### src/rtl/div_pkg.sv
// Shared definitions for the iterative divider: widths and FSM state encoding.
package div_pkg;

  localparam int unsigned DIV_WIDTH = 32;
  localparam int unsigned DIV_CNT_W = 5;

  typedef enum logic [1:0] {
    ST_IDLE = 2'd0,
    ST_CALC = 2'd1,
    ST_FIX  = 2'd2
  } div_state_e;

endpackage

### src/rtl/div_if.sv
// Request/result bundle between the HI/LO stall logic (master) and the divider (slave).
interface div_if
  import div_pkg::*;
#(
  parameter int unsigned WIDTH = DIV_WIDTH
);

  logic             start;
  logic             is_signed;
  logic [WIDTH-1:0] dividend;
  logic [WIDTH-1:0] divisor;
  logic [WIDTH-1:0] q;
  logic [WIDTH-1:0] r;
  logic             busy;
  logic             done;

  modport master (
    output start, is_signed, dividend, divisor,
    input  q, r, busy, done
  );

  modport slave (
    input  start, is_signed, dividend, divisor,
    output q, r, busy, done
  );

endinterface

### src/rtl/divu_iter.sv
// Unsigned restoring division core: one quotient bit per step, plus iteration counter.
// Optional early exit when the quotient is trivially zero is enabled by DIV_FAST_EN.
module divu_iter
  import div_pkg::*;
#(
  parameter int unsigned WIDTH = DIV_WIDTH
) (
  input  logic             clk,
  input  logic             reset,
  input  logic             load,
  input  logic             step,
  input  logic [WIDTH-1:0] a_mag,
  input  logic [WIDTH-1:0] b_mag,
  output logic [WIDTH-1:0] quo,
  output logic [WIDTH-1:0] rem,
  output logic             last
);

  localparam int unsigned CNT_W = $clog2(WIDTH);

  logic [WIDTH-1:0] quo_q, quo_d;
  logic [WIDTH-1:0] rem_q, rem_d;
  logic [WIDTH-1:0] b_q, b_d;
  logic [CNT_W-1:0] cnt_q, cnt_d;
  logic [WIDTH:0]   shifted;
  logic [WIDTH:0]   trial;
  logic             early;

  always_comb begin
    shifted = {rem_q, quo_q[WIDTH-1]};
    trial   = shifted - {1'b0, b_q};
`ifdef DIV_FAST_EN
    // Decided on the first step from latched magnitudes; quo_q still holds |a| here.
    early = (cnt_q == CNT_W'(WIDTH - 1)) && ((b_q == '0) || (quo_q < b_q));
`else
    early = 1'b0;
`endif
    last  = early || (cnt_q == '0);

    quo_d = quo_q;
    rem_d = rem_q;
    b_d   = b_q;
    cnt_d = cnt_q;

    if (load) begin
      quo_d = a_mag;
      rem_d = '0;
      b_d   = b_mag;
      cnt_d = CNT_W'(WIDTH - 1);
    end else if (step) begin
      if (early) begin
        rem_d = quo_q;
        quo_d = '0;
        cnt_d = '0;
      end else begin
        // trial[WIDTH] is the sign of the (WIDTH+1)-bit difference
        if (!trial[WIDTH]) begin
          rem_d = trial[WIDTH-1:0];
          quo_d = {quo_q[WIDTH-2:0], 1'b1};
        end else begin
          rem_d = shifted[WIDTH-1:0];
          quo_d = {quo_q[WIDTH-2:0], 1'b0};
        end
        cnt_d = cnt_q - CNT_W'(1);
      end
    end
  end

  always_ff @(posedge clk or posedge reset) begin
    if (reset) begin
      quo_q <= '0;
      rem_q <= '0;
      b_q   <= '0;
      cnt_q <= '0;
    end else begin
      quo_q <= quo_d;
      rem_q <= rem_d;
      b_q   <= b_d;
      cnt_q <= cnt_d;
    end
  end

  assign quo = quo_q;
  assign rem = rem_q;

endmodule

### src/rtl/div_iter.sv
// Signed/unsigned iterative divider (DIV/DIVU): sign handling around the divu_iter core.
// Build option DIV_FAST_EN (in divu_iter) shortens trivial divisions to two clocks.
module div_iter
  import div_pkg::*;
#(
  parameter int unsigned WIDTH = DIV_WIDTH
) (
  input  logic clk,
  input  logic reset,
  div_if.slave bus
);

  div_state_e       state_q, state_d;
  logic             neg_q_q, neg_q_d;
  logic             neg_r_q, neg_r_d;
  logic             bz_q, bz_d;
  logic             done_q, done_d;
  logic [WIDTH-1:0] q_q, q_d;
  logic [WIDTH-1:0] r_q, r_d;
  logic [WIDTH-1:0] a_mag, b_mag;
  logic [WIDTH-1:0] quo, rem;
  logic             a_neg, b_neg;
  logic             accept;
  logic             core_step;
  logic             core_last;

  always_comb begin
    a_neg  = bus.is_signed && bus.dividend[WIDTH-1];
    b_neg  = bus.is_signed && bus.divisor[WIDTH-1];
    a_mag  = a_neg ? -bus.dividend : bus.dividend;
    b_mag  = b_neg ? -bus.divisor  : bus.divisor;
    accept = bus.start && (state_q == ST_IDLE);

    state_d   = state_q;
    neg_q_d   = neg_q_q;
    neg_r_d   = neg_r_q;
    bz_d      = bz_q;
    q_d       = q_q;
    r_d       = r_q;
    done_d    = 1'b0;
    core_step = 1'b0;

    case (state_q)
      ST_IDLE: begin
        if (accept) begin
          state_d = ST_CALC;
          neg_q_d = a_neg ^ b_neg;
          neg_r_d = a_neg;
          bz_d    = (bus.divisor == '0);
        end
      end
      ST_CALC: begin
        core_step = 1'b1;
        if (core_last) state_d = ST_FIX;
      end
      ST_FIX: begin
        state_d = ST_IDLE;
        done_d  = 1'b1;
        // Divide by zero yields all ones regardless of operand signs
        q_d     = bz_q ? '1 : (neg_q_q ? -quo : quo);
        r_d     = neg_r_q ? -rem : rem;
      end
      default: state_d = ST_IDLE;
    endcase
  end

  always_ff @(posedge clk or posedge reset) begin
    if (reset) begin
      state_q <= ST_IDLE;
      neg_q_q <= 1'b0;
      neg_r_q <= 1'b0;
      bz_q    <= 1'b0;
      done_q  <= 1'b0;
      q_q     <= '0;
      r_q     <= '0;
    end else begin
      state_q <= state_d;
      neg_q_q <= neg_q_d;
      neg_r_q <= neg_r_d;
      bz_q    <= bz_d;
      done_q  <= done_d;
      q_q     <= q_d;
      r_q     <= r_d;
    end
  end

  divu_iter #(
    .WIDTH(WIDTH)
  ) u_core (
    .clk   (clk),
    .reset (reset),
    .load  (accept),
    .step  (core_step),
    .a_mag (a_mag),
    .b_mag (b_mag),
    .quo   (quo),
    .rem   (rem),
    .last  (core_last)
  );

  assign bus.q    = q_q;
  assign bus.r    = r_q;
  assign bus.busy = (state_q != ST_IDLE);
  assign bus.done = done_q;

endmodule

### src/flat_wrapper.sv
// flat-port wrapper written by rule: the top's interface ports become plain ports
module div_iter_flat import div_pkg::*;
#(
  parameter int unsigned WIDTH = DIV_WIDTH
)
  (clk, reset, bus_start, bus_is_signed, bus_dividend, bus_divisor, bus_q, bus_r, bus_busy, bus_done);
  div_if #(.WIDTH(WIDTH)) bus_i ();
  input  logic clk;
  input  logic reset;
  input wire logic [$bits(bus_i.start)-1:0] bus_start;
  input wire logic [$bits(bus_i.is_signed)-1:0] bus_is_signed;
  input wire logic [$bits(bus_i.dividend)-1:0] bus_dividend;
  input wire logic [$bits(bus_i.divisor)-1:0] bus_divisor;
  output wire logic [$bits(bus_i.q)-1:0] bus_q;
  output wire logic [$bits(bus_i.r)-1:0] bus_r;
  output wire logic [$bits(bus_i.busy)-1:0] bus_busy;
  output wire logic [$bits(bus_i.done)-1:0] bus_done;
  assign bus_i.start = bus_start;
  assign bus_i.is_signed = bus_is_signed;
  assign bus_i.dividend = bus_dividend;
  assign bus_i.divisor = bus_divisor;
  assign bus_q = bus_i.q;
  assign bus_r = bus_i.r;
  assign bus_busy = bus_i.busy;
  assign bus_done = bus_i.done;
  div_iter #(.WIDTH(WIDTH)) u_core (.clk(clk), .reset(reset), .bus(bus_i));
endmodule
### config.mk
export PLATFORM = ihp-sg13g2
export DESIGN_NAME = div_iter_flat
export DESIGN_NICKNAME = d
export VERILOG_FILES = /design/src/rtl/div_pkg.sv /design/src/rtl/div_if.sv /design/src/rtl/divu_iter.sv /design/src/rtl/div_iter.sv /design/src/flat_wrapper.sv
export SDC_FILE = /design/constraint.sdc
export NUM_CORES = 1
export LEC_CHECK = 0
export CAP_MARGIN = 15
export CELL_PAD_IN_SITES_DETAIL_PLACEMENT = 1
export CELL_PAD_IN_SITES_GLOBAL_PLACEMENT = 2
export CORE_ASPECT_RATIO = 1.1
export CORE_UTILIZATION = 37
export CTS_CLUSTER_SIZE = 5
export DETAILED_ROUTE_END_ITERATION = 8
export DONT_BUFFER_PORTS = 1
export PLACE_DENSITY = 0.79
export SETUP_SLACK_MARGIN = 0.2
export SLEW_MARGIN = 20
export SYNTH_ARGS = -nofsm -noshare
export SYNTH_HDL_FRONTEND = slang
export SYNTH_HIERARCHICAL = 1
export SYNTH_SLANG_ARGS = --single-unit
### constraint.sdc
create_clock -name clk -period 2.5 [get_ports clk]
set_clock_uncertainty 0.15 [all_clocks]
set_input_delay 0.25 -clock clk [delete_from_list [all_inputs] [get_ports clk]]
set_output_delay 0.25 -clock clk [all_outputs]
set_load 0.01 [all_outputs]
==> results of run 1 <==
-- what timing repair did --
action                                  in CTS  in global routing
setup buffers                               15                 24
pin swaps                                    9                 40
hold endpoints to repair                    74                  0
endpoints found under the setup margin      26                 33
cloned                                       0                  0
hold buffers                                85                  0
gates resized for setup                     15                 41
-- state kept, by name (all words and copies together) (netlist names) --
register and count:
u_core/bus.q 32, u_core/bus.r 32, u_core/u_core/b_q 32, u_core/u_core/quo 32
u_core/u_core/rem 32, u_core/u_core/cnt_q 5, u_core/state_q 2, u_core/bus.done 1
u_core/bz_q 1, u_core/neg_q_q 1, u_core/neg_r_q 1
-- final cells by class --
cell class	instances	area (µm²)
inverter	84	463
clock inverter	11	59.9
sequential	171	8390
timing repair buffer	305	3160
fill	4057	32100
clock buffer	49	1500
multi-input combinational	1121	11800
-- metal layers --
metal	vias up	global-route usage (%)
Metal1	5717	-
Metal2	5376	22.8
Metal3	244	14.3
Metal4	3	0.257
Metal5	-	0
-- cell families (layout without fill, tap and decap cells) --
logic type,Yosys count,after routing,share of synthesized area [%]
AOI/OAI and AO/OA,397,397,18.1
and+or+nand+nor,528,528,21.9
xor gates and xnor gates,170,170,11.4
muxes,26,26,2.18
buffers and inverters,206,449,7.79
DFF,171,171,38.7
-- worst min path at each step --
stage,startpoint,to,cells after the start
final,bus_dividend[25],u_core/u_core/quo[26],5
after floorplan,u_core/bz_q,u_core/bz_q,2
after global placement,u_core/u_core/cnt_q[3],u_core/u_core/cnt_q[3],2
after global routing,bus_dividend[26],u_core/u_core/quo[28],5
after detailed placement,u_core/bus.r[18],u_core/bus.r[18],2
after CTS,bus_dividend[15],u_core/u_core/quo[16],5
-- placed cells by master, fill, tap and decap left out, types with 38 or more instances in the layout --
cell,Yosys,final
inv_1,83,92
and2_1,39,38
nor2_1,61,61
buf_1,88,191
nand2b_1,41,41
a21oi_1,114,103
a22oi_1,51,51
xor2_1,89,89
nor3_1,46,42
xnor2_1,81,81
nand2_1,159,159
dlygate4sd3_1,0,85
o21ai_1,188,188
dfrbpq_1,171,162
buf_8,12,40
-- worst register-to-register path: cells and delay by family, from the launching register on --
| kind | cells | stage delay (ns) |
|---|---|---|
| AOI/OAI and AO/OA | 6 | 0.66 |
| and+or+nand+nor | 4 | 0.57 |
| buffers and inverters | 4 | 0.45 |
| muxes | 1 | 0.15 |
| DFF | 1 | 0.20 |
-- power by group through the flow --
stage	registers (mW)	clock network (mW)	logic [mW]
after CTS	6.13	2.91	7.19
after detailed placement	6.15	0	6.86
after global routing	6.25	3.04	8.46
after floorplan	5.85	0	5.59
final	6.12	2.88	7.73
after global placement	6.12	0	6.70
-- synthesized netlist by cell type (2+ instances only) --
cell           instances  area (µm²)
nor3_1                46         417
nand2_2                2        21.8
or2_1                 24         218
or4_1                 13         189
o21ai_1              188        1710
buf_8                 12         283
buf_4                 10         145
nor2_1                61         443
dlygate4sd2_1          3        43.5
a21o_1                11         140
nor3_2                 2        32.7
nand3_1               32         290
nand3b_1               7        88.9
nand4_1                7        76.2
nand2_1              159        1150
nor2b_2                4        50.8
mux2_1                26         472
a21oi_2               14         203
a221oi_1              19         276
nand2b_1              41         372
dfrbpq_1             171        8380
a22oi_1               51         553
and4_1                 3        43.5
nor2b_1               39         354
inv_1                 83         452
nor4_1                17         185
and2_1                39         354
or3_1                 17         216
nor4_2                 6         131
and3_1                 6        76.2
xnor2_1               81        1180
xor2_1                89        1290
a21oi_1              114        1030
buf_1                 88         639
nor2_2                 2        21.8
buf_2                  8        72.6
-- stage by stage --
stage | area [µm²] | setup WS (ns) | utilization [%]
finish | 25300 | 0.191 | 44.1
global route | 25300 | 0.0694 | 44.1
CTS | 24900 | 0.201 | 43.4
detailed placement | 21800 | 0.100 | 37.9
global placement | 21800 | 0.152 | 37.9
floorplan | 21700 | 0.308 | -
==> key figures, run 1 <==
Timing
  • Slew headroom: 81.8%
  • Hold Violations, Final: 0
  • Tmin final: roughly 2.3 ns
  • Fin crit share: 92.3%
  • Setup repair after global routing missed its margin: true
  • FMAX: 433 MHz
  • Slew Limit Fails: 0
  • Worst Tran Pin Value: 0.458 ns
  • # setup viols final: 0
  • Hold_ws: 0.00888 ns
  • Final TNS setup: 0 ns
  • Max-fanout violation count: 1

Status
  • Status: finished, violations left
  • Failing checks: fanout limit

Cells and area
  • Antenna Cells: 0
  • Layout net count: 1800
  • Synthesis-to-finish area growth: 16.9%
  • Non-filler cells, final: 1741
  • Share of cells above drive strength 1: between 8 and 9%

Clock network
  • TritonCTS buffer count: 49
  • Clk buf depth: 3
  • CTS tree: done
  • H-tree depth: 5
  • Clock sink total: between 150 and 200
  • Clk slew on worst S/H paths: 0.03 ns
  • Root Driver: buf_8
  • Clock latency on the worst-skew pair: 0.38 ns

Setup path
  • CP startpoint: u_core/u_core/b_q[1]
  • Worst path depth: 15
  • Crit Path Class: register to register
  • R2R cell count: 15
  • Crit path to: u_core/u_core/rem[23]
  • Setup slack, reg-to-reg: 0.19 ns
  • Cell Chain, Critical Path: buf_8 > nor2b_2 > a22oi_1 > nand4_1 > buf_2 > a21oi_2 > nor4_2 > a21oi_2 > or2_1 > a221oi_1 > buf_4 > buf_8 > a22oi_1 > mux2_1 > a21oi_1
  • R2r startpoint: u_core/u_core/b_q[1]
  • Slowest cell on crit path: nor4_2
  • CP max FO: 6
  • WP data required: 2.60 ns
  • Worst r2r dst: u_core/u_core/rem[23]
  • Largest delay share family, worst path: compound AO/OA/AOI/OAI gates
  • Crit path capture type: register
  • Crit start category: register
  • CP max stage delay: 0.27 ns
  • CP arrival: 2.41 ns
  • CP bufs+invs: 4

Route
  • Via density per instance: 6.51
  • WL/cell: 31.5 µm
  • ANT nets after route: 0
  • DR WL Metal4: 1680 µm
  • Vias: 11.3k
  • First-pass iteration count of the detailed router: 7
  • DR top layer: Metal5
  • WL Metal3: 23700 µm
  • Wire length on Metal2: a little under 30000 µm
  • Final wirelength: approximately 55000 µm
  • DR iter-0 viols: 754
  • Post-route DRC: 0

Logic synthesis
  • Mean Syn Cell Area: 14.5 µm²
  • Synth Flop Type: dfrbpq_1
  • Syn. warnings: 5
  • Synth cell types: 39
  • Gate Count Post-Synth: 1498
  • Register bit total from synthesis: ~170
  • Sequential fraction of the synthesis area: 38.7%
  • Mapped cell area: roughly 0.022 mm²
  • Synth Net Count: between 1.5k and 2k

Global route
  • All-Layer GR Usage: 9.14%
  • First-pass GRT wire length: a little over 80000 µm
  • Total grt overflow: 0
  • Largest net degree at the start of global routing: 17
  • Initial antenna violation count: 0
  • Vias in the first global route: around 12k

Power
  • Tot Pwr: 16.7 mW
  • Combinational share of power: 46.2%
  • Clock network power share: 17.2%
  • Peak VDD IR: 19400 µV
  • Sw frac: 35.9%
  • Pwr per Cell Area: between 600 and 700 mW/mm²
  • Sequential share of power: 36.6%
  • Psw: 6.01 mW
  • Internal power: 10.7 mW
  • Leak pwr: 1990 nW

Placement
  • Gp weighted congestion: ~0.52
  • Placed wire-length estimate: 41700 µm
  • Placed insts: 1557
  • Buffers added on ports: 0

Die
  • Die area: 0.0767 mm²
  • DIE HEIGHT: 289 µm
  • Core Footprint: approximately 0.057 mm²
  • Initial Util: 37.7%
  • Well Taps: 0
  • Width of the die: 266 µm
  • Num ports: approximately 130
  • Site Rows: between 60 and 70

Job
  • Max-cap viol count: 0

Worst hold path
  • Worst min-delay path class: primary input to register
No activity file was read; power rests on OpenSTA's default activity.
==> run 2: changes to the inputs <==
--- a/config.mk
+++ b/config.mk
@@ -5,6 +5,7 @@
 export SDC_FILE = /design/constraint.sdc
 export NUM_CORES = 1
 export LEC_CHECK = 0
+export ABC_AREA = 1
 export CAP_MARGIN = 15
 export CELL_PAD_IN_SITES_DETAIL_PLACEMENT = 1
 export CELL_PAD_IN_SITES_GLOBAL_PLACEMENT = 2
@@ -13,9 +14,8 @@
 export CTS_CLUSTER_SIZE = 5
 export DETAILED_ROUTE_END_ITERATION = 8
 export DONT_BUFFER_PORTS = 1
-export PLACE_DENSITY = 0.79
+export PLACE_DENSITY = 0.8
 export SETUP_SLACK_MARGIN = 0.2
-export SLEW_MARGIN = 20
 export SYNTH_ARGS = -nofsm -noshare
 export SYNTH_HDL_FRONTEND = slang
 export SYNTH_HIERARCHICAL = 1
==> run 2 against run 1 <==
Against the previous run:
- the run ends with hold timing, fanout limit, setup timing unresolved
- highest routed layer unchanged
- critical path type unchanged
- register-to-register slack lost 1.6 ns
- total power increased by 13%
- largest power group unchanged
- cell count grew 17%
- global-route usage increased by 0.61 points
==> key figures, run 2 <==
Status
  • Status: finished, violations left (unchanged)
  • Failing checks: hold timing, fanout limit, setup timing (was fanout limit)

Logic synthesis
  • Top cells by area, synth: dfrbpq_1 41%, nand2_1 8.4%, xnor2_1 7.4%, inv_1 5.5%, nor2_1 4.8% (was dfrbpq_1 39%, o21ai_1 7.9%, xor2_1 6.0%, xnor2_1 5.4%, nand2_1 5.3%)
  • Synth Flop Type: dfrbpq_1 (unchanged)
  • Commonest cells post-synth: 237 x nand2_1, 206 x inv_1, 171 x dfrbpq_1 (was 188 x o21ai_1, 171 x dfrbpq_1, 159 x nand2_1)
  • Syn. warnings: 5 (unchanged)
  • Most common cell in the netlist: nand2_1 (was o21ai_1)
  • Mapped cell area: 0.0205 mm² (was 0.0217 mm²)
  • Synth cell types: 34 (was 39)
  • Synth Net Count: 1562 (was 1566)
  • Gate Count Post-Synth: 1494 (was 1498)
  • Register bit total from synthesis: 171 (unchanged)
  • Area leader, netlist: dfrbpq_1 (unchanged)
  • Sequential fraction of the synthesis area: 40.9% (was 38.7%)
  • Synth top area share: 40.9% (was 38.7%)
  • Mean Syn Cell Area: 13.7 µm² (was 14.5 µm²)

Route
  • Final wirelength: 64400 µm (was 54800 µm)
  • WL Metal3: 26800 µm (was 23700 µm)
  • Vias: 12.6k (was 11.3k)
  • ANT nets after route: 0 (unchanged)
  • WL/cell: 31.6 µm (was 31.5 µm)
  • Wire length on Metal2: 31200 µm (was 29500 µm)
  • Post-route DRC: 0 (unchanged)
  • Via density per instance: 6.20 (was 6.51)
  • DR WL Metal4: 6350 µm (was 1680 µm)
  • DR iter-0 viols: 838 (was 754)
  • First-pass iteration count of the detailed router: 5 (was 7)

Timing
  • Tmin final: 3.95 ns (was 2.31 ns)
  • Worst Slack Setup Final: -1.45 ns (was 0.191 ns)
  • FMAX: 253 MHz (was 433 MHz)
  • Final TNS setup: -38.85 ns (was 0 ns)
  • Hold_ws: -0.0120 ns (was 0.00888 ns)
  • Max-fanout violation count: 1 (unchanged)
  • Setup repair after global routing missed its margin: true (unchanged)
  • Fin crit share: 158% (was 92.3%)
  • Hold Violations, Final: 1 (was 0)
  • # setup viols final: 33 (was 0)
  • Worst Tran Pin Value: 0.540 ns (was 0.458 ns)
  • Slew headroom: 78.5% (was 81.8%)
  • Slew Limit Fails: 0 (unchanged)

Global route
  • Largest net degree at the start of global routing: 17 (unchanged)
  • First-pass GRT wire length: 83700 µm (was 82900 µm)
  • Total grt overflow: 0 (unchanged)
  • All-Layer GR Usage: 9.75% (was 9.14%)
  • Vias in the first global route: 11.9k (was 11.6k)
  • Initial antenna violation count: 0 (unchanged)

Clock network
  • Root Driver: buf_8 (unchanged)
  • CTS tree: done (unchanged)
  • H-tree depth: 5 (unchanged)
  • Clock latency on the worst-skew pair: 0.39 ns (was 0.38 ns)
  • TritonCTS buffer count: 49 (unchanged)
  • Clk buf depth: 3 (unchanged)
  • Clk slew on worst S/H paths: 0.04 ns (was 0.03 ns)
  • Clock sink total: 171 (unchanged)

Job
  • Max-cap viol count: 0 (unchanged)

Worst hold path
  • Worst min-delay path class: primary input to register (unchanged)

Placement
  • Gp weighted congestion: 0.499 (was 0.516)
  • Cell Area, Placed: 0.0215 mm² (was 0.0218 mm²)
  • Placed insts: 1645 (was 1557)
  • Buffers added on ports: 0 (unchanged)
  • Pre-CTS setup slack: -0.482 ns (was 0.100 ns)
  • Placed wire-length estimate: 38500 µm (was 41700 µm)

Setup path
  • Crit Path Class: register to register (unchanged)
  • Cell mode on critical path: buf_1
  • CP bufs+invs: 35 (was 4)
  • WP data required: 2.61 ns (was 2.60 ns)
  • CP max stage delay: 0.22 ns (was 0.27 ns)
  • Slowest cell on crit path: dfrbpq_2 (was nor4_2)
  • CP max FO: 3 (was 6)
  • Largest delay share family, worst path: buffers and inverters (was compound AO/OA/AOI/OAI gates)
  • Crit start category: register (unchanged)
  • Crit path capture type: register (unchanged)
  • CP arrival: 4.06 ns (was 2.41 ns)

Die
  • Width of the die: 259 µm (was 266 µm)
  • Site Rows: 64 (was 66)
  • Die area: 0.0730 mm² (was 0.0767 mm²)
  • Core Footprint: 0.0541 mm² (was 0.0575 mm²)
  • DIE HEIGHT: 282 µm (was 289 µm)
  • Initial Util: 37.8% (was 37.7%)
  • Num ports: 134 (unchanged)
  • Well Taps: 0 (unchanged)

Cells and area
  • Antenna Cells: 0 (unchanged)
  • Synthesis-to-finish area growth: 30.2% (was 16.9%)
  • Share of cells above drive strength 1: 14.1% (was 8.50%)
  • FILL cells: 3944 (was 4057)
  • Layout net count: 2095 (was 1800)
  • Fin area: 0.0266 mm² (was 0.0253 mm²)
  • Most common cell after layout, fill and taps aside: buf_1 (unchanged)
  • Commonest non-fill, non-tap cells in the layout: 408 x buf_1, 213 x nand2_1, 208 x inv_1 (was 191 x buf_1, 188 x o21ai_1, 162 x dfrbpq_1)
  • Non-filler cells, final: 2036 (was 1741)

Power
  • Pwr per Cell Area: 713 mW/mm² (was 661 mW/mm²)
  • Leak pwr: 1650 nW (was 1990 nW)
  • Peak VDD IR: 23900 µV (was 19400 µV)
run 2: worst paths after layout:
check | slack (ns) | startpoint | end | cells after the start
max in group asynchronous | 1.56 | reset | u_core/u_core/quo[15] | 4
min in group asynchronous | 0.03 | reset | u_core/bus.r[27] | 1
hold reg to reg | 0.13 | u_core/state_q[1] | u_core/state_q[1] | 1
setup / recovery | -1.45 | u_core/u_core/rem[0] | u_core/u_core/rem[2] | 41
hold / removal | -0.01 | bus_dividend[31] | u_core/u_core/quo[31] | 4
setup reg to reg | -1.45 | u_core/u_core/rem[0] | u_core/u_core/rem[2] | 41
run 2: logic make-up after synthesis:
logic type	share of synthesized area, %
and+or+nand+nor	27.6
xor gates and xnor gates	9.43
AOI/OAI and AO/OA	11.1
muxes	1.52
buffers and inverters	9.37
DFF	40.9
run 2: cell type report:
cell class	count	area, µm²	area share (%)
Clock inverter	11	59.9	0.225
Inverter	210	1200	4.52
Clock buffer	49	1500	5.65
Multi-Input combinational cell	1048	10300	38.8
Sequential cell	171	8390	31.5
Timing Repair Buffer	547	5150	19.4
run 2: stage by stage:
stage                     power, mW  utilization (%)
after global placement         12.5             39.7
after global routing           20.0             49.2
final                          19.0             49.2
after detailed placement       12.7             39.7
after floorplan                10.7                -
after CTS                      16.6             46.4
run 2: layer usage:
metal	global-route usage, %	part of all wire, %	vias to the layer above
Metal3	15.5	42	645
Metal4	0.518	9.9	6
Metal2	23.8	48	5958
Metal5	0	0.071	-
Metal1	-	-	6018
run 2: power by group:
group	switching, mW	internal, mW
Clock	0.991	1.91
Sequential	0.885	5.35
Combinational	5.43	4.43
run 2: repair_timing:
| action | 4_1_cts | 5_1_grt |
|---|---|---|
| hold buffers | 62 | 2 |
| pin swaps | 36 | 71 |
| endpoints found under the hold margin | 58 | 2 |
| setup buffers | 126 | 142 |
| endpoints found under the setup margin | 41 | 68 |
| cloned | 0 | 0 |
| gates resized for setup | 23 | 113 |
run 2: worst min-delay path: stages:
cell and delay (ns):
inv_1 0.04, a21oi_1 0.04, nand2_2 0.04, nand3_1 0.10
==> run 3: changes to the inputs <==
--- a/config.mk
+++ b/config.mk
@@ -11,7 +11,7 @@
 export CELL_PAD_IN_SITES_GLOBAL_PLACEMENT = 2
 export CORE_ASPECT_RATIO = 1.1
 export CORE_UTILIZATION = 37
-export CTS_CLUSTER_SIZE = 5
+export CTS_CLUSTER_SIZE = 8
 export DETAILED_ROUTE_END_ITERATION = 8
 export DONT_BUFFER_PORTS = 1
 export PLACE_DENSITY = 0.8
@@ -20,3 +20,4 @@
 export SYNTH_HDL_FRONTEND = slang
 export SYNTH_HIERARCHICAL = 1
 export SYNTH_SLANG_ARGS = --single-unit
+export TNS_END_PERCENT = 1
==> run 3 against run 2 <==
Against the previous run:
- the flow finishes with violations (fanout limit, setup timing)
- cell count decreased by 9.8%
- first-iteration DRC count decreased by 33%
- setup slack better by 0.53 ns
- wire length decreased by 22%
- combinational power shrank 26%
- fmax rose by 16%
- non-clock buffer count is 200 lower
- global-route usage decreased by 1.0 points
- largest power group unchanged
==> key figures, run 3 (synthesized netlist as in run 2, its figures left out) <==
Status
  • Status: finished, violations left (unchanged)
  • Failing checks: fanout limit, setup timing (was hold timing, fanout limit, setup timing)

Die
  • Num ports: 134 (unchanged)
  • Initial Util: 37.8% (unchanged)
  • Die area: 0.0730 mm² (unchanged)
  • Well Taps: 0 (unchanged)
  • Site Rows: 64 (unchanged)
  • Width of the die: 259 µm (unchanged)
  • DIE HEIGHT: 282 µm (unchanged)
  • Core Footprint: 0.0541 mm² (unchanged)

Global route
  • All-Layer GR Usage: 8.71% (was 9.75%)
  • Total grt overflow: 0 (unchanged)
  • First-pass GRT wire length: 75800 µm (was 83700 µm)
  • Initial antenna violation count: 0 (unchanged)
  • Largest net degree at the start of global routing: 17 (unchanged)
  • Vias in the first global route: 11.2k (was 11.9k)

Route
  • Vias: 10.9k (was 12.6k)
  • DR iter-0 viols: 565 (was 838)
  • WL/cell: 27.4 µm (was 31.6 µm)
  • Post-route DRC: 0 (unchanged)
  • Final wirelength: 50300 µm (was 64400 µm)
  • Via density per instance: 5.94 (was 6.20)
  • ANT nets after route: 0 (unchanged)
  • First-pass iteration count of the detailed router: 5 (unchanged)

Cells and area
  • Synthesis-to-finish area growth: 20.6% (was 30.2%)
  • FILL cells: 3912 (was 3944)
  • Most common cell after layout, fill and taps aside: buf_1 (unchanged)
  • Commonest non-fill, non-tap cells in the layout: 256 x buf_1, 232 x nand2_1, 217 x inv_1 (was 408 x buf_1, 213 x nand2_1, 208 x inv_1)
  • Antenna Cells: 0 (unchanged)
  • Final core utilization: 45.6% (was 49.2%)
  • Reg area: 0.00839 mm² (about the same)
  • Share of cells above drive strength 1: 11.2% (was 14.1%)
  • Layout net count: 1895 (was 2095)
  • Multi-input logic area: 0.0102 mm² (was 0.0103 mm²)

Worst hold path
  • Worst min-delay path class: primary input to register (unchanged)
  • HP Start: bus_divisor[24] (was bus_dividend[31])
  • Hold Path End: u_core/u_core/b_q[24] (was u_core/u_core/quo[31])
  • WHS Path Cells: 4 (unchanged)

Clock network
  • H-tree depth: 5 (unchanged)
  • Clk slew on worst S/H paths: 0.03 ns (was 0.04 ns)
  • Root Driver: buf_8 (unchanged)
  • TritonCTS buffer count: 49 (unchanged)
  • Clk buf depth: 3 (unchanged)
  • Clock latency on the worst-skew pair: 0.38 ns (was 0.39 ns)
  • CTS tree: done (unchanged)
  • Clock sink total: 171 (unchanged)

Timing
  • Slew Limit Fails: 0 (unchanged)
  • Final TNS setup: -18.35 ns (was -38.85 ns)
  • Hold_ws: 0.00963 ns (was -0.0120 ns)
  • FMAX: 293 MHz (was 253 MHz)
  • Worst Slack Setup Final: -0.917 ns (was -1.45 ns)
  • # setup viols final: 33 (unchanged)
  • Slew headroom: 85.0% (was 78.5%)
  • Setup repair after global routing missed its margin: true (unchanged)
  • Max-fanout violation count: 1 (unchanged)
  • Hold Violations, Final: 0 (was 1)
  • Worst Tran Pin Value: 0.377 ns (was 0.540 ns)
  • Fin crit share: 137% (was 158%)
  • Tmin final: 3.42 ns (was 3.95 ns)

Setup path
  • Cell mode on critical path: buf_1 (unchanged)
  • R2r startpoint: u_core/u_core/rem[0] (unchanged)
  • Slowest cell on crit path: dfrbpq_2 (unchanged)
  • CP bufs+invs: 33 (was 35)
  • Setup slack, reg-to-reg: -0.92 ns (was -1.45 ns)
  • R2R cell count: 39 (was 41)
  • Largest delay share family, worst path: buffers and inverters (unchanged)
  • CP arrival: 3.53 ns (was 4.06 ns)
  • WP data required: 2.61 ns (about the same)
  • CP max FO: 3 (unchanged)
  • Crit path capture type: register (unchanged)
  • Crit Path Class: register to register (unchanged)
  • Crit start category: register (unchanged)
  • CP max stage delay: 0.20 ns (was 0.22 ns)
  • Worst r2r dst: u_core/u_core/rem[2] (unchanged)

Power
  • Sequential share of power: 37.6% (was 32.8%)
  • Psw: 5.70 mW (was 7.30 mW)
  • Clock network power share: 17.5% (was 15.3%)
  • Combinational share of power: 44.9% (was 51.9%)
  • Sw frac: 35.1% (was 38.4%)
  • Leak pwr: 1800 nW (was 1650 nW)
  • Peak VDD IR: 31200 µV (was 23900 µV)
  • Pwr per Cell Area: 657 mW/mm² (was 713 mW/mm²)
  • Internal power: 10.5 mW (was 11.7 mW)

Placement
  • Placed wire-length estimate: 38100 µm (was 38500 µm)
  • Buffers added on ports: 0 (unchanged)
  • Gp weighted congestion: 0.492 (was 0.499)

Job
  • Max-cap viol count: 0 (unchanged)
-- run 3: layer usage --
metal | up-vias | routed length, µm | track usage [%]
Metal1 | 5643 | - | -
Metal2 | 5077 | 25700 | 20.6
Metal3 | 180 | 23100 | 14.7
Metal4 | 0 | 1420 | 0.235
Metal5 | - | 0 | 0
-- run 3: worst max path at each step --
stage / start / to / slack, ns / cells past startpoint
finish: u_core/u_core/rem[0] / u_core/u_core/rem[2] / -0.92 / 39
global route: u_core/u_core/rem[0] / u_core/u_core/rem[2] / -1.11 / 39
CTS: u_core/u_core/rem[0] / u_core/u_core/rem[14] / -0.46 / 38
detailed placement: u_core/u_core/rem[0] / u_core/u_core/rem[28] / -0.50 / 38
global placement: u_core/u_core/quo[31] / u_core/u_core/rem[29] / -0.40 / 38
floorplan: u_core/u_core/rem[0] / u_core/u_core/rem[10] / -0.24 / 39
-- run 3: timing repair --
item                       in CTS  in global routing
resized for setup              22                 12
setup buffers                  12                 55
hold buffers                   57                  0
hold endpoints to repair       54                  0
setup endpoints to repair      42                 68
pin swaps                      32                 36
-- run 3: power by group through the flow --
| stage | clock network (mW) | registers (mW) | logic, mW |
|---|---|---|---|
| final | 2.84 | 6.10 | 7.29 |
| after global routing | 3.00 | 6.24 | 8.11 |
| after CTS | 2.87 | 6.14 | 6.70 |
| after detailed placement | 0 | 6.15 | 6.41 |
| after global placement | 0 | 6.12 | 6.26 |
| after floorplan | 0 | 5.92 | 4.77 |
-- run 3: layout make-up --
cell class	count	share of cell area [%]
multi-input combinational	1048	41.3
sequential	171	34.0
timing repair buffer	347	13.6
clock buffer	49	6.09
inverter	210	4.70
clock inverter	11	0.243
-- run 3: stage by stage --
step           area (µm²)  total power [mW]  setup WS, ns  instances
2_1_floorplan       20500              10.7        -0.238       1494
3_3_place_gp        21500              12.4        -0.403       1652
3_5_place_dp        21500              12.6        -0.497       1652
4_1_cts             24200              15.7        -0.464       1781
5_1_grt             24700              17.4         -1.11       1836
6_report            24700              16.2        -0.917       1836
-- run 3: tightest hold or removal path, cell delays in order --
cell and delay (ns):
inv_1 0.04, xnor2_1 0.07, nand2_1 0.06, o21ai_1 0.06
